$ cat src/rtl/pe_operand_collector.sv
// Operand-join stage ahead of the PE functional unit.
// Operand A and operand B each get their own small FIFO. Either source can be
// replaced: A by the loopback result, B by the configured constant. The joined
// pair is presented to the FU with a single valid signal.

// Circular-buffer FIFO, one instance per operand.
// The extra MSB on each pointer tells full apart from empty after wrap-around.
module pe_oc_fifo #(
   parameter int N_BITS = 32,
   parameter int DEPTH  = 2
) (
   input  logic                     clk_i,
   input  logic                     rst_n_i,
   input  logic                     flush_i,
   input  logic                     push_i,
   input  logic [N_BITS-1:0]        data_i,
   input  logic                     pop_i,
   output logic                     full_o,
   output logic                     empty_o,
   output logic [N_BITS-1:0]        head_o,
   output logic [$clog2(DEPTH):0]   count_o
);
   localparam int AW = $clog2(DEPTH);

   logic [AW:0]                  wr_ptr, rd_ptr;
   logic [DEPTH-1:0][N_BITS-1:0] mem;
   logic [AW-1:0]                rd_prev;

   assign empty_o = (wr_ptr == rd_ptr);
   assign full_o  = (wr_ptr[AW] != rd_ptr[AW]) && (wr_ptr[AW-1:0] == rd_ptr[AW-1:0]);
   assign count_o = wr_ptr - rd_ptr;
   assign rd_prev = rd_ptr[AW-1:0] - AW'(1);
   // When the FIFO is empty, show the word that was written last.
   assign head_o  = empty_o ? mem[rd_prev] : mem[rd_ptr[AW-1:0]];

   // Pointer and storage update. A flush takes priority over push and pop.
   always_ff @(posedge clk_i or negedge rst_n_i) begin
      if (!rst_n_i) begin
         wr_ptr <= '0;
         rd_ptr <= '0;
         mem    <= '0;
      end else if (flush_i) begin
         wr_ptr <= '0;
         rd_ptr <= '0;
      end else begin
         if (push_i && !full_o) begin
            mem[wr_ptr[AW-1:0]] <= data_i;
            wr_ptr              <= wr_ptr + (AW+1)'(1);
         end
         if (pop_i && !empty_o)
            rd_ptr <= rd_ptr + (AW+1)'(1);
      end
   end
endmodule

module pe_operand_collector #(
   parameter int N_BITS = 32,
   parameter int DEPTH  = 2,
   parameter int CNT_W  = 16
) (
   input  logic                   clk_i,
   input  logic                   rst_n_i,
   input  logic                   flush_i,
   input  logic                   a_valid_i,
   input  logic [N_BITS-1:0]      a_data_i,
   output logic                   a_ready_o,
   input  logic                   b_valid_i,
   input  logic [N_BITS-1:0]      b_data_i,
   output logic                   b_ready_o,
   input  logic                   loopback_i,
   input  logic [N_BITS-1:0]      loopback_data_i,
   input  logic                   b_sel_const_i,
   input  logic [N_BITS-1:0]      const_i,
   input  logic                   fu_ready_i,
   output logic                   ops_valid_o,
   output logic [N_BITS-1:0]      a_o,
   output logic [N_BITS-1:0]      b_o,
   output logic [$clog2(DEPTH):0] a_count_o,
   output logic [$clog2(DEPTH):0] b_count_o,
   output logic [CNT_W-1:0]       stall_cnt_o
);
   logic              run_q;
   logic              a_full, a_empty, b_full, b_empty;
   logic [N_BITS-1:0] a_head, b_head;
   logic              a_avail, b_avail, fire;

   // run_q keeps every output at 0 while reset is asserted and sets ready
   // one cycle after reset is released.
   always_ff @(posedge clk_i or negedge rst_n_i) begin
      if (!rst_n_i) run_q <= 1'b0;
      else          run_q <= 1'b1;
   end

   // a_ready_o and b_ready_o depend only on the registered full flag, so there
   // is no combinational path from FU ready to upstream ready.
   assign a_ready_o = run_q && !a_full;
   assign b_ready_o = run_q && !b_full;

   assign a_avail     = loopback_i    || !a_empty;
   assign b_avail     = b_sel_const_i || !b_empty;
   assign ops_valid_o = run_q && a_avail && b_avail;
   assign fire        = ops_valid_o && fu_ready_i;

   assign a_o = !run_q ? '0 : (loopback_i    ? loopback_data_i : a_head);
   assign b_o = !run_q ? '0 : (b_sel_const_i ? const_i         : b_head);

   pe_oc_fifo #(.N_BITS(N_BITS), .DEPTH(DEPTH)) u_a_fifo (
      .clk_i   (clk_i),
      .rst_n_i (rst_n_i),
      .flush_i (flush_i),
      .push_i  (a_valid_i && a_ready_o),
      .data_i  (a_data_i),
      .pop_i   (fire && !loopback_i),
      .full_o  (a_full),
      .empty_o (a_empty),
      .head_o  (a_head),
      .count_o (a_count_o)
   );

   pe_oc_fifo #(.N_BITS(N_BITS), .DEPTH(DEPTH)) u_b_fifo (
      .clk_i   (clk_i),
      .rst_n_i (rst_n_i),
      .flush_i (flush_i),
      .push_i  (b_valid_i && b_ready_o),
      .data_i  (b_data_i),
      .pop_i   (fire && !b_sel_const_i),
      .full_o  (b_full),
      .empty_o (b_empty),
      .head_o  (b_head),
      .count_o (b_count_o)
   );

   // Count the cycles in which a pair is valid but the FU is not ready.
   // The count saturates at its maximum value and a flush clears it.
   always_ff @(posedge clk_i or negedge rst_n_i) begin
      if (!rst_n_i)
         stall_cnt_o <= '0;
      else if (flush_i)
         stall_cnt_o <= '0;
      else if (ops_valid_o && !fu_ready_i && (stall_cnt_o != '1))
         stall_cnt_o <= stall_cnt_o + CNT_W'(1);
   end
endmodule

$ cat config.mk
export PLATFORM = asap7
export DESIGN_NAME = pe_operand_collector
export DESIGN_NICKNAME = d
export VERILOG_FILES = /design/src/rtl/pe_operand_collector.sv
export SDC_FILE = /design/constraint.sdc
export NUM_CORES = 1
export LEC_CHECK = 0
export BUFFER_PORTS_ARGS = -buffer_cell BUFx2_ASAP7_75t_R
export CAP_MARGIN = 20
export CORE_MARGIN = 0.5
export CORE_UTILIZATION = 41
export CORNER = WC
export CTS_BUF_LIST = BUFx4_ASAP7_75t_R
export DETAILED_ROUTE_END_ITERATION = 8
export PLACE_DENSITY_LB_ADDON = 0.15
export SYNTH_ARGS = -nofsm -noshare
export SYNTH_HDL_FRONTEND = slang
export SYNTH_SLANG_ARGS = --single-unit
$ cat constraint.sdc
# times in ps, capacitances in fF
create_clock -name clk_i -period 422 [get_ports clk_i]
set_input_delay 42.2 -clock clk_i [delete_from_list [all_inputs] [get_ports clk_i]]
set_output_delay 42.2 -clock clk_i [all_outputs]
set_load 0.5 [all_outputs]
$ cat asap7_excerpts/config.mk
# Excerpt of asap7/config.mk
# A value set with ?= is a default, which the design's own settings replace.
export DONT_USE_CELLS          = *x1p*_ASAP7* *xp*_ASAP7*
export DONT_USE_CELLS          += SDF* ICG*
export PLACE_DENSITY ?= 0.60
export MIN_ROUTING_LAYER       ?= M2
export MIN_CLK_ROUTING_LAYER   ?= M4
export MAX_ROUTING_LAYER       ?= M7
$ cat asap7_excerpts/tech.lef
# Excerpt of asap7/lef/asap7_tech_1x_201209.lef
LAYER M1
  TYPE ROUTING ;
  DIRECTION VERTICAL ;
  PITCH 0.036 ;
  WIDTH 0.018 ;
END M1
LAYER M2
  TYPE ROUTING ;
  DIRECTION HORIZONTAL ;
  WIDTH 0.018 ;
  PITCH 0.045 0.036 ;
END M2
LAYER M3
  TYPE ROUTING ;
  DIRECTION VERTICAL ;
  PITCH 0.036 ;
  WIDTH 0.018 ;
END M3
LAYER M4
  TYPE ROUTING ;
  DIRECTION HORIZONTAL ;
  PITCH 0.048 ;
  WIDTH 0.024 ;
END M4
LAYER M5
  TYPE ROUTING ;
  DIRECTION VERTICAL ;
  PITCH 0.048 ;
  WIDTH 0.024 ;
END M5
LAYER M6
  TYPE ROUTING ;
  DIRECTION HORIZONTAL ;
  PITCH 0.064 ;
  WIDTH 0.032 ;
END M6
LAYER M7
  TYPE ROUTING ;
  DIRECTION VERTICAL ;
  PITCH 0.064 ;
  WIDTH 0.032 ;
  TYPE ROUTING ;
  DIRECTION VERTICAL ;
END M7
# Excerpt of asap7/lef/asap7sc7p5t_28_R_1x_220121a.lef
SITE asap7sc7p5t
  CLASS CORE ;
  SIZE 0.054 BY 0.270 ;
END asap7sc7p5t
$ cat asap7_excerpts/setRC.tcl
# Excerpt of asap7/setRC.tcl
# Resistance in kohm and capacitance in fF, per um of wire. Final timing uses extracted values instead.
set_layer_rc -layer M2 -resistance 4.62311E-02 -capacitance 1.84542E-01
set_layer_rc -layer M3 -resistance 3.63251E-02 -capacitance 1.53955E-01
set_layer_rc -layer M4 -resistance 2.03083E-02 -capacitance 1.89434E-01
set_layer_rc -layer M5 -resistance 1.93005E-02 -capacitance 1.71593E-01
set_layer_rc -layer M6 -resistance 1.18619E-02 -capacitance 1.76146E-01
set_layer_rc -layer M7 -resistance 1.25311E-02 -capacitance 1.47030E-01
set_wire_rc -signal -resistance 3.23151E-02 -capacitance 1.73323E-01
set_wire_rc -clock -resistance 5.13971E-02 -capacitance 1.44549E-01
$ cat asap7_excerpts/cells.lib
/* An excerpt, not the whole library; the values are those that the flow read. Cells: for some kinds
   of gate, the type with the most total area after synthesis (run 1). It also covers part of the
   worst setup path after synthesis (run 1). Delay tables are given for some arcs of that path.
   Where several tables fit an arc's edges, the slowest sets its delay; tables that set no delay on
   this path are left out. The other tables are samples, cut to their first index points. Units and
   nominal conditions, the same in each file, are given once. Everything else is left out. */
/* asap7/lib/NLDM/asap7sc7p5t_AO_RVT_SS_nldm_211120.lib.gz */
library (asap7sc7p5t_AO_RVT_SS_nldm_211120) {
  delay_model : table_lookup;
  capacitive_load_unit (1,ff);
  leakage_power_unit : "1pW";
  time_unit : "1ps";
  voltage_unit : "1V";
  nom_temperature : 100;
  nom_voltage : 0.63;
  operating_conditions (PVT_0P63V_100C) {
    process : 1;
    temperature : 100;
    voltage : 0.63;
  }
  lu_table_template (delay_template_7x7_x1) {
    variable_1 : input_net_transition;
    variable_2 : total_output_net_capacitance;
  }
  cell (AO211x2_ASAP7_75t_R) {
    area : 0.23328;
    pin (Y) {
      direction : output;
      function : "(A1 * A2) + (B) + (C)";
      timing () {
        related_pin : "A1";
        timing_sense : positive_unate;
        timing_type : combinational;
        cell_fall (delay_template_7x7_x1) {
          index_1 ("5, 10, 20, 40, 80, 160, 320");
          index_2 ("1.44, 2.88, 5.76, 11.52, 23.04, 46.08, 92.16");
          values ( \
            "36.1229, 41.3929, 50.0341, 65.0859, 93.458, 149.386, 260.949", \
            "37.4046, 42.6757, 51.2998, 66.3663, 94.7336, 150.666, 262.224", \
            "39.4291, 44.7, 53.3234, 68.3976, 96.7776, 152.72, 264.281", \
            "42.94, 48.2867, 56.8833, 71.9452, 100.29, 156.221, 267.781", \
            "47.8702, 53.3667, 62.2987, 77.5597, 106.016, 161.938, 273.491", \
            "54.0147, 59.8543, 69.1889, 84.9314, 113.781, 169.862, 281.396", \
            "60.599, 67.0582, 77.0669, 93.4615, 122.698, 178.829, 290.743" \
          );
        }
      }
    }
    pin (A1) {
      direction : input;
      capacitance : 0.843544;
      rise_capacitance : 0.834482;
      fall_capacitance : 0.843544;
    }
    pin (A2) {
      direction : input;
      capacitance : 0.793978;
      rise_capacitance : 0.789468;
      fall_capacitance : 0.793978;
    }
    pin (B) {
      direction : input;
      capacitance : 0.768002;
      rise_capacitance : 0.759513;
      fall_capacitance : 0.768002;
    }
    pin (C) {
      direction : input;
      capacitance : 0.807729;
      rise_capacitance : 0.807729;
      fall_capacitance : 0.805662;
    }
  }
  cell (AOI211x1_ASAP7_75t_R) {
    area : 0.17496;
    leakage_power () {
      value : 1473.67;
    }
    pin (Y) {
      direction : output;
      function : "(!A1 * !B * !C) + (!A2 * !B * !C)";
    }
    pin (A1) {
      direction : input;
      capacitance : 0.760731;
      rise_capacitance : 0.758134;
      fall_capacitance : 0.760731;
    }
    pin (A2) {
      direction : input;
      capacitance : 0.842862;
      rise_capacitance : 0.833361;
      fall_capacitance : 0.842862;
    }
    pin (B) {
      direction : input;
      capacitance : 0.820116;
      rise_capacitance : 0.811382;
      fall_capacitance : 0.820116;
    }
    pin (C) {
      direction : input;
      capacitance : 0.904409;
      rise_capacitance : 0.904409;
      fall_capacitance : 0.901558;
    }
  }
}
/* asap7/lib/NLDM/asap7sc7p5t_INVBUF_RVT_SS_nldm_220122.lib.gz */
library (asap7sc7p5t_INVBUF_RVT_SS_nldm_211120) {
  lu_table_template (delay_template_7x7_x1) {
    variable_1 : input_net_transition;
    variable_2 : total_output_net_capacitance;
  }
  cell (BUFx2_ASAP7_75t_R) {
    area : 0.0729;
    pin (Y) {
      direction : output;
      function : "A";
      timing () {
        related_pin : "A";
        timing_sense : positive_unate;
        timing_type : combinational;
        cell_fall (delay_template_7x7_x1) {
          index_1 ("5, 10, 20, 40, 80, 160, 320");
          index_2 ("1.44, 2.88, 5.76, 11.52, 23.04, 46.08, 92.16");
          values ( \
            "27.6902, 32.3373, 40.2369, 54.6986, 82.7959, 138.678, 250.223", \
            "29.3422, 33.9744, 41.8852, 56.3616, 84.4575, 140.361, 251.908", \
            "32.9584, 37.607, 45.5072, 60.0092, 88.1342, 144.035, 255.588", \
            "39.9892, 44.6455, 52.5143, 66.8659, 94.9252, 150.788, 262.339", \
            "51.0861, 56.051, 64.2226, 78.8034, 106.827, 162.144, 273.686", \
            "65.5947, 71.0918, 79.6918, 94.6481, 122.853, 178.479, 288.892", \
            "84.2326, 90.3932, 99.7744, 115.247, 143.56, 199.475, 310.949" \
          );
        }
      }
    }
    pin (A) {
      direction : input;
      capacitance : 0.5065;
      rise_capacitance : 0.5065;
      fall_capacitance : 0.506375;
    }
  }
}
/* asap7/lib/NLDM/asap7sc7p5t_OA_RVT_SS_nldm_211120.lib.gz */
library (asap7sc7p5t_OA_RVT_SS_nldm_211120) {
  lu_table_template (delay_template_7x7_x1) {
    variable_1 : input_net_transition;
    variable_2 : total_output_net_capacitance;
  }
  cell (OA21x2_ASAP7_75t_R) {
    area : 0.10206;
    leakage_power () {
      value : 2495.68;
    }
    pin (Y) {
      direction : output;
      function : "(A1 * B) + (A2 * B)";
      timing () {
        related_pin : "B";
        timing_sense : positive_unate;
        timing_type : combinational;
        when : "(A1 * !A2)";
        cell_rise (delay_template_7x7_x1) {
          index_1 ("5, 10, 20, 40, 80, 160, 320");
          index_2 ("1.44, 2.88, 5.76, 11.52, 23.04, 46.08, 92.16");
          values ( \
            "31.3748, 37.1879, 47.3201, 66.2706, 103.404, 177.302, 324.842", \
            "32.7354, 38.5181, 48.6489, 67.6206, 104.745, 178.646, 326.18", \
            "35.238, 41.0318, 51.1656, 70.1338, 107.277, 181.18, 328.713", \
            "40.1875, 45.9779, 56.11, 75.0625, 112.223, 186.125, 333.661", \
            "48.4416, 54.4008, 64.7197, 83.7389, 120.904, 194.813, 342.381", \
            "60.4605, 66.692, 77.1917, 96.3661, 133.995, 207.638, 355.171", \
            "77.876, 84.6309, 95.6108, 115.022, 152.373, 226.569, 374.313" \
          );
        }
      }
    }
    pin (A1) {
      direction : input;
      capacitance : 0.513005;
      rise_capacitance : 0.508331;
      fall_capacitance : 0.513005;
    }
    pin (A2) {
      direction : input;
      capacitance : 0.542924;
      rise_capacitance : 0.542924;
      fall_capacitance : 0.542145;
    }
    pin (B) {
      direction : input;
      capacitance : 0.531608;
      rise_capacitance : 0.531608;
      fall_capacitance : 0.525547;
    }
  }
}
/* asap7/lib/NLDM/asap7sc7p5t_SEQ_RVT_SS_nldm_220123.lib */
library (asap7sc7p5t_SEQ_RVT_SS_nldm_220123) {
  power_lut_template (passive_power_template_7x1) {
    variable_1 : input_transition_time;
  }
  cell (DFFASRHQNx1_ASAP7_75t_R) {
    area : 0.37908;
    leakage_power () {
      value : 4004.39;
    }
    pin (QN) {
      direction : output;
      function : "IQN";
    }
    pin (CLK) {
      direction : input;
      capacitance : 0.433982;
      rise_capacitance : 0.433982;
      fall_capacitance : 0.433396;
      internal_power () {
        when : "(!D * !RESETN * !SETN * !QN)";
        rise_power (passive_power_template_7x1) {
          index_1 ("5, 10");
          values ( \
            "0.212268, 0.210696" \
          );
        }
      }
    }
    pin (D) {
      direction : input;
      capacitance : 0.527811;
      rise_capacitance : 0.527811;
      fall_capacitance : 0.521693;
    }
    pin (RESETN) {
      direction : input;
      capacitance : 0.704025;
      rise_capacitance : 0.704025;
      fall_capacitance : 0.701066;
    }
    pin (SETN) {
      direction : input;
      capacitance : 1.02641;
      rise_capacitance : 1.02641;
      fall_capacitance : 1.0259;
    }
    ff (IQN,IQNN) {
      clear : "!SETN";
      clocked_on : "CLK";
      next_state : "!D";
      preset : "!RESETN";
    }
  }
}
After elaboration in Yosys (flattened, before gate mapping)
Index checks and enable logic that the tools add are counted.
{"block": "totals", "wordCells": 100, "ram_bits": 0, "mem_bits_ro": 0, "n_memories": 0, "latch_bits": 0, "out_inout_bits": 87, "reg_bits": 153}
{"block": "op_classes", "mul": 0, "n_bitwise": 1, "n_reduce_logical": 35, "n_div": 0, "n_eq_ne": 7, "n_shift": 0, "add_sub_neg": 9, "order_cmp": 8, "n_mux": 30}
{"cell": "$mux W32", "n": 16}
{"cell": "$bwmux W64", "n": 2}
{"cell": "$demux W32 S1", "n": 2}
{"cell": "$mux W16", "n": 2}
{"cell": "$logic_and A1 B1 Y1", "n": 19}
{"cell": "$add A16 B1 Y16 const B", "n": 1}
{"cell": "$mux W2", "n": 8}
{"cell": "$ne A16 B16 Y1 const B", "n": 1}
{"cell": "$lt A1 B2 Y1 const B", "n": 6}
{"cell": "$reduce_bool A2 Y1", "n": 5}
{"cell": "$add A2 B1 Y2 const B", "n": 4}
{"cell": "$logic_not A1 Y1", "n": 7}
{"cell": "$eq A2 B2 Y1", "n": 2}
{"cell": "$reduce_and A2 Y1", "n": 2}
{"cell": "$sub A2 B2 Y2", "n": 2}
{"cell": "$eq A1 B1 Y1", "n": 2}
{"cell": "$ge A1 B1 Y1 const B", "n": 2}
{"cell": "$logic_or A1 B1 Y1", "n": 2}
{"cell": "$ne A1 B1 Y1", "n": 2}
{"cell": "$sub A1 B1 Y1 const B", "n": 2}
{"cell": "$not A1 Y1", "n": 1}

Logic depth before layout (Yosys ltp)
Gate-level depths: netlist (run 1).
{"block": "logic_depth", "word_depth": 10, "mapped_depth": 9, "ltp_nobuf": 6}

Hierarchy
Synthesis (run 1) repeated with hierarchy kept, for this count alone.
{"block": "hier_totals", "cells_unflattened": 1072, "hier_area_um2": 140.085}
{"mod": "pe_oc_fifo at u_a_fifo", "n_inst": 1, "area_each_um2": 52.736, "cells_each": 392, "seq_area_each_um2": 25.777}
{"mod": "pe_oc_fifo at u_b_fifo", "n_inst": 1, "area_each_um2": 52.313, "cells_each": 358, "seq_area_each_um2": 25.777}
{"mod": "pe_operand_collector", "n_inst": 1, "area_each_um2": 35.036, "cells_each": 322, "seq_area_each_um2": 6.444}

Worst setup path after synthesis (run 1)
OpenSTA, ideal clock, no wires.
{"block": "synth_path", "path_kind": "reg-to-reg", "startpoint": "register u_a_fifo.wr_ptr[0]", "endpoint": "register u_a_fifo.mem[35] (netlist name)", "arrival_ps": 423.0, "setup_slack_ps": -35.1, "path_stages_with_launch": 9, "setup_ps": 34.1, "t_required_ps": 387.9, "period_less_slack_ps": 457.1, "cell_sequence": "DFFASRHQNx1 BUFx6f XNOR2x1 AO211x2 OR3x1 BUFx2 BUFx2 NAND2x1 OA21x2"}
{"block": "synth_between", "elab_chain_len": 7}
{"element": "start: declaration", "line_no": "25", "rtl": "logic [AW:0] wr_ptr, rd_ptr;"}
{"element": "start signal: assignment", "line_no": "48", "rtl": "wr_ptr <= wr_ptr + (AW+1)'(1);"}
{"element": "branches (longest 7 deep; another with $lt A1 B2 Y1)"}
{"element": "end signal: indexed assignment", "line_no": "47", "rtl": "mem[wr_ptr[AW-1:0]] <= data_i;"}
{"element": "end: declaration", "line_no": "26", "rtl": "logic [DEPTH-1:0][N_BITS-1:0] mem;"}
Parallel ways; which one is timed is not known.
A chain may end at the register's enable or synchronous reset.

Worst setup path in the final report (run 1)
{"block": "layout_path", "startpoint": "register u_a_fifo.rd_ptr[1]", "endpoint": "output a_o[22]"}
{"block": "layout_between", "elab_chain_len": 4}
{"element": "start: declaration", "line_no": "25"}
{"element": "start signal: assignment", "line_no": "51", "rtl": "rd_ptr <= rd_ptr + (AW+1)'(1);"}
{"element": "$eq A2 B2 Y1", "line_no": "29", "rtl": "assign empty_o = (wr_ptr == rd_ptr);"}
{"element": "$mux W32", "line_no": "34", "rtl": "assign head_o = empty_o ? mem[rd_prev] : mem[rd_ptr[AW-1:0]];"}
{"element": "$mux W32 (2 in series)", "line_no": "104", "rtl": "assign a_o = !run_q ? '0 : (loopback_i ? loopback_data_i : a_head);"}
{"element": "end: declaration", "line_no": "76", "rtl": "output logic [N_BITS-1:0] a_o,"}
No other way between the ends.

Use of the excerpt's cells after synthesis (run 1)
{"cell_type": "DFFASRHQNx1", "n": 153, "area_um2": 57.999}
{"cell_type": "OA21x2", "n": 135, "area_um2": 13.778}
{"cell_type": "AOI211x1", "n": 66, "area_um2": 11.547}
{"cell_type": "BUFx2", "n": 58, "area_um2": 4.228}
{"cell_type": "AO211x2", "n": 2, "area_um2": 0.467}
{"cell_type": "types not in the excerpt (31)", "n": 471, "area_um2": 42.646}
{"cell_type": "total", "n": 885, "area_um2": 130.666}

Cell delays on the worst setup path before layout (run 1)
OpenSTA, ideal clock, no wires.
{"block": "synth_path_start", "path_kind": "reg-to-reg", "launch_clock_arrival_ps": 0.0}
{"cell_type": "DFFASRHQNx1", "arc": "CLK to QN", "edge_in_out": "rise to fall", "in_slew_ps": 0.0, "fanout": 1, "output_load_fF": 1.12, "arc_delay_ps": 83.7, "out_arrival_ps": 83.7}
{"cell_type": "BUFx6f", "arc": "A to Y", "edge_in_out": "fall to fall", "in_slew_ps": 40.5, "fanout": 7, "output_load_fF": 5.22, "arc_delay_ps": 38.6, "out_arrival_ps": 122.3}
{"cell_type": "XNOR2x1", "arc": "A to Y", "edge_in_out": "fall to fall", "in_slew_ps": 16.8, "fanout": 3, "output_load_fF": 4.04, "arc_delay_ps": 44.9, "out_arrival_ps": 167.1}
{"cell_type": "AO211x2", "arc": "A1 to Y", "edge_in_out": "fall to fall", "in_slew_ps": 52.2, "fanout": 3, "output_load_fF": 1.92, "arc_delay_ps": 46.3, "out_arrival_ps": 213.4}
{"cell_type": "OR3x1", "arc": "C to Y", "edge_in_out": "fall to fall", "in_slew_ps": 20.5, "fanout": 1, "output_load_fF": 0.51, "arc_delay_ps": 44.7, "out_arrival_ps": 258.1}
{"cell_type": "BUFx2", "arc": "A to Y", "edge_in_out": "fall to fall", "in_slew_ps": 16.8, "fanout": 10, "output_load_fF": 6.74, "arc_delay_ps": 46.8, "out_arrival_ps": 304.9}
{"cell_type": "BUFx2", "arc": "A to Y", "edge_in_out": "fall to fall", "in_slew_ps": 40.2, "fanout": 10, "output_load_fF": 9.24, "arc_delay_ps": 61.3, "out_arrival_ps": 366.2}
{"cell_type": "NAND2x1", "arc": "B to Y", "edge_in_out": "fall to rise", "in_slew_ps": 52.4, "fanout": 1, "output_load_fF": 0.53, "arc_delay_ps": 23.7, "out_arrival_ps": 389.8}
{"cell_type": "OA21x2", "arc": "B to Y", "edge_in_out": "rise to rise", "in_slew_ps": 26.6, "fanout": 1, "output_load_fF": 0.53, "arc_delay_ps": 33.2, "out_arrival_ps": 423.0}
{"block": "synth_capture", "arrival_ps": 423.0, "t_required_ps": 387.9, "setup_slack_ps": -35.1}

==> impl_metrics.toml, run 1 <==
[sta]
hold-worst-slack_ps = 8.68
hold_viol_final = 0
rsz0062_at_grt = "yes"
maxSlewHeadroom_pct = 41.6
setup_viol = 219
worst_slew_pin_slew_ps = 187
drv_slew = 0
fin_crit_ps = 564
finalCritPeriodShare_pct = 134
worst_slack_ps = -142
clock_skew_ps = 8.21
fmax_mhz = 1770

[worst_setup_path]
worstPathArrival_ps = 521
crit_fanout = 6
rrSetupSlack_ps = -77
cp-end-kind = "primary output"
crit_required_ps = 380
start_kind = "flip-flop"
ff2ff_path_depth = 8
reg2reg_from = "u_b_fifo.wr_ptr[0]"
r2r_end = "u_b_fifo.mem[61]"
path_class = "reg -> out"

[floorplan]
boundaryPins = 223
start_util_pct = 41.9
die_area_um2 = 355
die_x_um = 18.9
core_area_um2 = 312
die_y_um = 18.9
rows = 65

[global_routing]
grt_pass1_wl_um = 4990
overflow = 0
grt_start_max_net_pins = 65
grt_usage_pct = 10.8
grt_pass1_vias = 10000

[run]
drv_cap = 0

[logic_synthesis]
synthTopCellsByArea = "DFFASRHQNx1, OA21x2, AOI211x1"
yosys_register_bits = 153
synth_cell_types = 36
avgSynthCellArea_um2 = 0.148
yosys_warnings = 1
netlist_instances = 885
ys_seq_area_share_pct = 44.4
synth_top_cell_by_area = "DFFASRHQNx1"
syn_area_um2 = 131
synth.top_cell.area_share_pct = 44.4

[layout]
fin_area_um2 = 192
final-instance-count-excl-fill = 1653
layout-drive-gt1-share_pct = 58.3
antennaDiodeCount = 0
final_util_pct = 61.6
layout.nets = 1647
syn2layout_area_growth_pct = 47.0

[min_path]
hold_end = "u_a_fifo.mem[0]"
hold_depth = 4
worst_hold_path_type = "in -> reg"
hp-start = "a_data_i[0]"

[placement]
dp_hpwl_um = 2010
gp_congestion = 0.535
io_buffers = 222
placedInstanceArea_um2 = 158
dp_cells = 1392

[clocking]
cts.sinks = 153
clock-root-buffer = "BUFx4"
cts_tree = "built"
clockBufferDepth = 2
numCtsBuffers = 17
h-tree-depth = 4
cts.clk_slew.worst_paths_ps = 38
clk_latency_ps = 114

[status]
violations = "negative setup slack"
outcome = "finished, violations left"

[power_and_ir_drop]
vdd_drop_max_v = 0.00184
p_leak_nw = 2330
power_density_mw_per_mm2 = 5680
power.total_w = 0.00109

[routing]
dr_total_vias = 11000
dr.pass1.iters = 4
viasPerCell = 6.64
wl_per_cell_um = 2.03
detail-route-antenna-nets = 0
routed_wl_um = 3350
initialDrtViolationCount = 195
route.detailed.drc = 0
## synth_stat cells
master,number
OR3x2,1
AND4x1,1
AND5x1,1
OR5x1,3
BUFx2,58
XNOR2x2,7
DFFASRHQNx1,153
OR2x4,2
AOI21x1,3
TIEHIx1,1
INVx4,2
AO21x1,74
NOR3x1,2
OAI21x1,1
BUFx6f,7
XNOR2x1,2
OR5x2,1
OA21x2,135
BUFx3,6
OA211x2,4
AND2x2,73
OR3x1,9
AND4x2,4
BUFx4f,3
OR4x1,3
BUFx12f,2
XOR2x2,4
AO211x2,2
NOR2x1,71
OA31x2,1
AO31x2,1
OR2x2,3
AOI211x1,66
INVx1,32
NAND2x1,75
AND3x1,72
## how the worst max path moves through the flow
stage,depth (start not counted),from,endpoint
2_1_floorplan,9,u_b_fifo.wr_ptr[0],stall_cnt_o[9]
3_3_place_gp,7,u_b_fifo.rd_ptr[1],b_o[9]
3_5_place_dp,7,u_b_fifo.rd_ptr[1],b_o[0]
4_1_cts,7,u_b_fifo.wr_ptr[1],b_o[4]
5_1_grt,7,u_b_fifo.wr_ptr[1],b_o[24]
6_report,7,u_a_fifo.rd_ptr[1],a_o[22]
## report_power, final
| group | leakage, nW | switching, W | internal, W | total (W) |
|---|---|---|---|---|
| sequential | 374 | 0.0000761 | 0.000401 | 0.000477 |
| clock | 46.2 | 0.000126 | 0.0000731 | 0.000199 |
| combinational | 1910 | 0.000153 | 0.000260 | 0.000414 |
## placed cells by master, fill, tap and decap left out, types with 3 or more instances in the layout
master | synthesis | final
AND4x2 | 4 | 6
OR3x2 | 1 | 4
BUFx6f | 7 | 51
AOI21x1 | 3 | 3
INVx1 | 32 | 30
BUFx4 | 0 | 19
OR5x1 | 3 | 3
XOR2x2 | 4 | 4
NOR2x1 | 71 | 44
NAND2x2 | 0 | 52
OR4x1 | 3 | 3
AND2x2 | 73 | 73
BUFx12f | 2 | 28
AOI211x1 | 66 | 66
OR3x1 | 9 | 7
INVx2 | 0 | 5
BUFx3 | 6 | 80
AO21x1 | 74 | 74
NOR2x2 | 0 | 27
DFFASRHQNx1 | 153 | 153
TIEHIx1 | 1 | 154
AND3x1 | 72 | 70
INVx3 | 0 | 3
XNOR2x2 | 7 | 7
OA211x2 | 4 | 4
BUFx4f | 3 | 3
NAND2x1 | 75 | 23
INVx4 | 2 | 5
BUFx2 | 58 | 364
OA21x2 | 135 | 135
## per-stage QoR
stage / TNS, ps / setup WS, ps
after floorplan: -254 / -32.5
after global placement: -2254 / -22.4
after detailed placement: -2625 / -27.4
after CTS: -14854 / -148
after global routing: -20638 / -162
final: -17279 / -142
## repair_timing
action	4_1_cts	5_1_grt
hold buffers	134	30
setup endpoints to repair	214	219
gates cloned	21	14
setup buffers	14	21
pin swaps	51	66
hold endpoints to repair	185	33
## worst max-delay path, cell delays in order, from the launching register on
cell and delay [ps]:
DFFASRHQNx1 102, XOR2x2 61, OR2x6 49, NAND2x2 43, BUFx6f 45, AOI211x1 36
OA21x2 44, BUFx3 27
## routing by layer
| layer | global-route usage (%) | share of wire [%] | wire length, µm |
|---|---|---|---|
| M3 | 20.8 | 48 | 1600 |
| M6 | 0 | 0 | 0 |
| M4 | 3.16 | 9.7 | 326 |
| M5 | 2.41 | 3.0 | 99 |
| M7 | 0 | 0 | 0 |
| M2 | 26.8 | 39 | 1320 |
## logic make-up (layout without fill, tap and decap cells)
logic type	count (synthesis)	after routing	share of synthesized area, %
buffers and inverters	110	593	6.29
and+or+nand+nor	321	323	21.9
AOI/OAI and AO/OA	287	287	25.8
DFF	153	153	44.4
other	1	154	0.0335
xor gates and xnor gates	13	13	1.62
## final cells by class
class | instances | area [µm²]
sequential | 153 | 58.0
tie | 154 | 6.74
tap | 130 | 3.79
timing repair buffer | 528 | 49.2
multi-input combinational | 623 | 69.8
inverter | 34 | 1.62
clock inverter | 12 | 0.962
clock buffer | 19 | 1.94
fill | 1713 | 120
## flip-flops by register name, indices dropped and copies added, names as in the netlist
register         count
u_a_fifo.mem        64
u_b_fifo.mem        64
stall_cnt_o         16
u_a_fifo.rd_ptr      2
u_a_fifo.wr_ptr      2
u_b_fifo.rd_ptr      2
u_b_fifo.wr_ptr      2
run_q                1
No activity file was read; power rests on OpenSTA's default activity.
==> run 2, diff against run 1 <==
- PLACE_DENSITY: unset -> 0.7
- PLACE_DENSITY_LB_ADDON: 0.15 -> unset
==> impl_metrics.toml, run 2 (synthesis results as in run 1) <==
[worst_setup_path]
critPathBufInv = 2
path_cells = "XOR2x2, OR2x6, NAND2x2, BUFx12f, AOI211x1, OA21x2, BUFx3"
path_class = "reg -> out"
start_kind = "flip-flop"
crit_fanout = 16
cp-end-kind = "primary output"
crit_start = "u_b_fifo.wr_ptr[1]"
cp_top_family = "flip-flops"
critPathSlowestCell = "DFFASRHQNx1"
reg2reg_from = "u_b_fifo.rd_ptr[0]"
cpPeakStageDelay_ps = 107
crit_required_ps = 380
worstPathArrival_ps = 525

[layout]
final_util_pct = 62.9
fin_area_um2 = 196
antennaDiodeCount = 0
final_common_cell = "BUFx2"
syn2layout_area_growth_pct = 50.0
mostFrequentLayoutCells = "BUFx2, TIEHIx1, DFFASRHQNx1"
n_fill_cell = 1485
layout-drive-gt1-share_pct = 57.7
top_regs = "u_a_fifo.mem (64), u_b_fifo.mem (64), stall_cnt_o (16)"
layout.nets = 1698

[floorplan]
rows = 65
core_area_um2 = 312
start_util_pct = 41.9
die_x_um = 18.9
boundaryPins = 223
die_y_um = 18.9
die_area_um2 = 355

[routing]
route.detailed.drc = 0
initialDrtViolationCount = 239
route.layer.m2.wl_um = 1200
dr_total_vias = 11000
wl_m3_um = 1620
detail-route-antenna-nets = 0
viasPerCell = 6.48
wl_per_cell_um = 1.90
routed_wl_um = 3240
m4_length_um = 312
dr.pass1.iters = 4

[min_path]
hp-start = "b_data_i[15]"
worst_hold_path_type = "in -> reg"

[placement]
gp_congestion = 0.528
dp_hpwl_um = 2030
io_buffers = 222
placedInstanceArea_um2 = 160
dp_worst_setup_slack_ps = -25.3

[sta]
finalCritPeriodShare_pct = 134
clock_skew_ps = 9.71
setup_viol = 219
worst_slew_pin_slew_ps = 216
rsz0062_at_grt = "yes"
fin_crit_ps = 567
drv_slew = 0
maxSlewHeadroom_pct = 32.6
hold_viol_final = 0
fmax_mhz = 1760
worst_slack_ps = -145

[clocking]
cts.sinks = 153
h-tree-depth = 4
clock-root-buffer = "BUFx4"
clk_latency_ps = 116
numCtsBuffers = 17
cts.clk_slew.worst_paths_ps = 45
cts_tree = "built"
clockBufferDepth = 2

[status]
violations = "negative setup slack"
outcome = "finished, violations left"

[global_routing]
grt_start_max_net_pins = 62
overflow = 0
grt_pass1_vias = 10300
grt_pass1_wl_um = 5120
grt_usage_pct = 11.0

[run]
drv_cap = 0

[power_and_ir_drop]
vdd_drop_max_v = 0.00229
p_leak_nw = 2390
power_density_mw_per_mm2 = 5630
[run 2: changes by cell type in the layout (fill, tap and decap cells not counted), moves of 3 or more]
cell and change:
NAND2x2 -17, NAND2x1 +17, BUFx2 +38, NOR2x2 -12
BUFx12f +3, BUFx3 +9, INVx2 -4, BUFx5 +3
CKINVDCx6p67 +3, NOR2x1 +12
[run 2: stage by stage]
stage	TNS (ps)	hold slack, ps	total power [W]	std cells
3_5_place_dp	-2111	65.1	0.000805	1406
3_3_place_gp	-1677	65.9	0.000802	1406
4_1_cts	-15606	0.311	0.00108	1637
5_1_grt	-21320	-0.777	0.00114	1705
6_report	-18311	7.98	0.00110	1705
2_1_floorplan	-254	14.0	0.000729	1038
[run 2: power by group]
group / internal (W) / switching [W] / total, W
Sequential: 0.000400 / 0.0000709 / 0.000472
Combinational: 0.000256 / 0.000152 / 0.000410
Clock: 0.0000772 / 0.000145 / 0.000222
[run 2: timing repair]
action                                  CTS  global route
endpoints found under the setup margin  208           222
hold buffers                            146            49
setup buffers                            38            22
pin swaps                                64            37
cloned                                   18             4
endpoints found under the hold margin   193            65
[run 2: metal layers]
metal	share of wire, %	GRT usage [%]	up-vias
M1	-	-	4232
M2	37	26.0	5933
M6	0	0	0
M3	50	22.1	729
M5	3.5	3.10	0
M4	9.6	2.69	146
M7	0	0	-
[run 2: worst paths after layout]
| check | endpoint | slack (ps) | depth (start not counted) |
|---|---|---|---|
| worst max-delay path | b_o[31] | -145 | 7 |
| max in group asynchronous | u_b_fifo.mem[57] | 305 | 5 |
| worst min-delay path | u_b_fifo.mem[15] | 8 | 4 |
| worst min register to register | u_a_fifo.mem[33] | 101 | 2 |
| worst max register to register | u_b_fifo.mem[32] | -97 | 10 |
| min in group asynchronous | u_b_fifo.mem[2] | 15 | 5 |
[run 2: cell type report]
class,instances,area (µm²),area share [%]
clock buffer,17,1.74,0.885
clock inverter,15,2.70,1.38
inverter,34,1.62,0.826
multi-input combinational,622,67.8,34.6
sequential,153,58.0,29.6
tap,130,3.79,1.93
tie,154,6.74,3.44
timing repair buffer,580,53.6,27.3
[run 2: worst min-delay path: stages]
cell and delay (ps):
BUFx2 23, BUFx2 27, BUFx2 28, AO21x1 31
==> run 3, diff against run 2 <==
- BUFFER_PORTS_ARGS: -buffer_cell BUFx2_ASAP7_75t_R -> -buffer_cell BUFx4_ASAP7_75t_R
- MAX_ROUTING_LAYER: unset -> M5
==> impl_metrics.toml, run 3 (synthesis results as in run 1) <==
[routing]
detail-route-antenna-nets = 0
dr.pass1.iters = 2
dr_total_vias = 11100
viasPerCell = 6.78
wl_per_cell_um = 2.08
wl_m3_um = 1680
route.detailed.drc = 0
route.layer.m2.wl_um = 1290
initialDrtViolationCount = 176
routed_wl_um = 3410
m4_length_um = 312

[worst_setup_path]
worstPathArrival_ps = 533
start_kind = "flip-flop"
critPathSlowestCell = "DFFASRHQNx1"
cpPeakStageDelay_ps = 103
crit_required_ps = 380
cp_top_family = "flip-flops"
crit_fanout = 8
path_cells = "XOR2x2, OR2x6, NAND2x2, BUFx6f, AOI211x1, OA21x2, BUFx6f"
worstSetupPathDepth = 7
cpMostUsedCell = "BUFx6f"
critPathBufInv = 2
cp-end-kind = "primary output"
ff2ff_path_depth = 9
path_class = "reg -> out"

[sta]
rsz0062_at_grt = "yes"
clock_skew_ps = 8.57
finalCritPeriodShare_pct = 136
fmax_mhz = 1740
hold_viol_final = 0
fin_crit_ps = 575
worst_slack_ps = -153
worst_slew_pin_slew_ps = 182
maxSlewHeadroom_pct = 43.2
finalSetupTns_ps = -16950
drv_slew = 0
setup_viol = 217

[power_and_ir_drop]
vdd_drop_max_v = 0.00212
power_density_mw_per_mm2 = 5590
power.total_w = 0.00112
comb_power_share_pct = 39.9
clkPwrFrac_pct = 17.3
seqPwrFrac_pct = 42.8
p_leak_nw = 2640
netSwitchingFraction_pct = 32.2
power.internal_w = 0.000759
p_switching_w = 0.000362

[floorplan]
rows = 65
die_area_um2 = 355
die_x_um = 18.9
boundaryPins = 223
start_util_pct = 41.9
die_y_um = 18.9
core_area_um2 = 312

[layout]
final_common_cell = "BUFx2"
layout-drive-gt1-share_pct = 58.3
mostFrequentLayoutCells = "BUFx2, BUFx4, TIEHIx1"
antennaDiodeCount = 0
layout.nets = 1630
top_regs = "u_a_fifo.mem (64), u_b_fifo.mem (64), stall_cnt_o (16)"
syn2layout_area_growth_pct = 54.0

[clocking]
cts.clk_slew.worst_paths_ps = 41
h-tree-depth = 4
numCtsBuffers = 17
clockBufferDepth = 2
cts_tree = "built"
cts.sinks = 153
clock-root-buffer = "BUFx4"
clk_latency_ps = 113

[global_routing]
grt_usage_pct = 14.7
grt_start_max_net_pins = 56
grt_pass1_vias = 10300
overflow = 0
grt_pass1_wl_um = 5220

[placement]
dp_hpwl_um = 2060
gp_congestion = 0.572
io_buffers = 222

[run]
drv_cap = 0

[status]
outcome = "finished, violations left"
violations = "negative setup slack"

[min_path]
hold_depth = 5
worst_hold_path_type = "in -> reg"
-- run 3: cell count changes in the layout (fill, tap and decap cells not counted), moves of 5 or more --
cell / change
BUFx12f: +5
BUFx2: -228
BUFx3: -66
BUFx4: +153
BUFx6f: +65
NAND2x1: -30
NAND2x2: +30
NOR2x1: -7
NOR2x2: +7
-- run 3: path summary, 6_finish.rpt --
check | startpoint | end | slack (ps)
max in group asynchronous | rst_n_i | u_a_fifo.mem[55] | 323
hold / removal | b_data_i[9] | u_b_fifo.mem[9] | 10
setup / recovery | u_b_fifo.rd_ptr[1] | b_o[31] | -153
min in group asynchronous | rst_n_i | u_b_fifo.mem[36] | 29
setup reg to reg | u_b_fifo.rd_ptr[0] | u_b_fifo.mem[46] | -77
hold reg to reg | u_a_fifo.mem[37] | u_a_fifo.mem[37] | 103
-- run 3: power by group through the flow --
stage | logic (W) | registers [W] | clock network, W
global placement | 0.000351 | 0.000469 | 0
floorplan | 0.000267 | 0.000461 | 0
CTS | 0.000414 | 0.000467 | 0.000197
finish | 0.000449 | 0.000481 | 0.000194
detailed placement | 0.000354 | 0.000469 | 0
global route | 0.000468 | 0.000486 | 0.000207
-- run 3: tightest hold or removal path: cells and delay by family --
| kind | cells | cell delay (ps) |
|---|---|---|
| buffers and inverters | 3 | 76 |
| AO/OA/AOI/OAI | 1 | 23 |
| AND/OR/NAND/NOR | 1 | 12 |
-- run 3: layout make-up --
| type | count | area (µm²) |
|---|---|---|
| Sequential cell | 153 | 58.0 |
| Fill cell | 1497 | 111 |
| Clock inverter | 12 | 1.17 |
| Tie cell | 154 | 6.74 |
| Multi-Input combinational cell | 623 | 70.2 |
| Inverter | 34 | 1.62 |
| Clock buffer | 18 | 1.84 |
| Tap cell | 130 | 3.79 |
| Timing Repair Buffer | 511 | 57.8 |
-- run 3: repair_timing --
| item | 4_1_cts | 5_1_grt |
|---|---|---|
| endpoints found under the hold margin | 190 | 20 |
| cloned | 23 | 12 |
| setup endpoints to repair | 208 | 221 |
| pin swaps | 87 | 61 |
| hold buffers | 134 | 1 |
| setup buffers | 28 | 18 |
-- run 3: metrics by stage --
stage	hold WS (ps)	std cells	instance area, µm²	setup slack (ps)	utilization, %
5_1_grt	0.525	1635	201	-176	64.5
6_report	10.3	1635	201	-153	64.5
2_1_floorplan	14.0	1038	139	-32.5	-
4_1_cts	1.45	1614	191	-156	61.3
3_3_place_gp	65.1	1399	165	-36.8	52.9
3_5_place_dp	64.6	1399	165	-37.3	52.9
-- run 3: routing by layer --
metal | track usage, % | vias up | part of all wire (%)
M2 | 26.9 | 6107 | 38
M6 | - | 0 | 0
M7 | - | - | 0
M5 | 3.32 | 0 | 3.7
M4 | 2.57 | 141 | 9.2
M3 | 22.5 | 736 | 49
M1 | - | 4096 | -
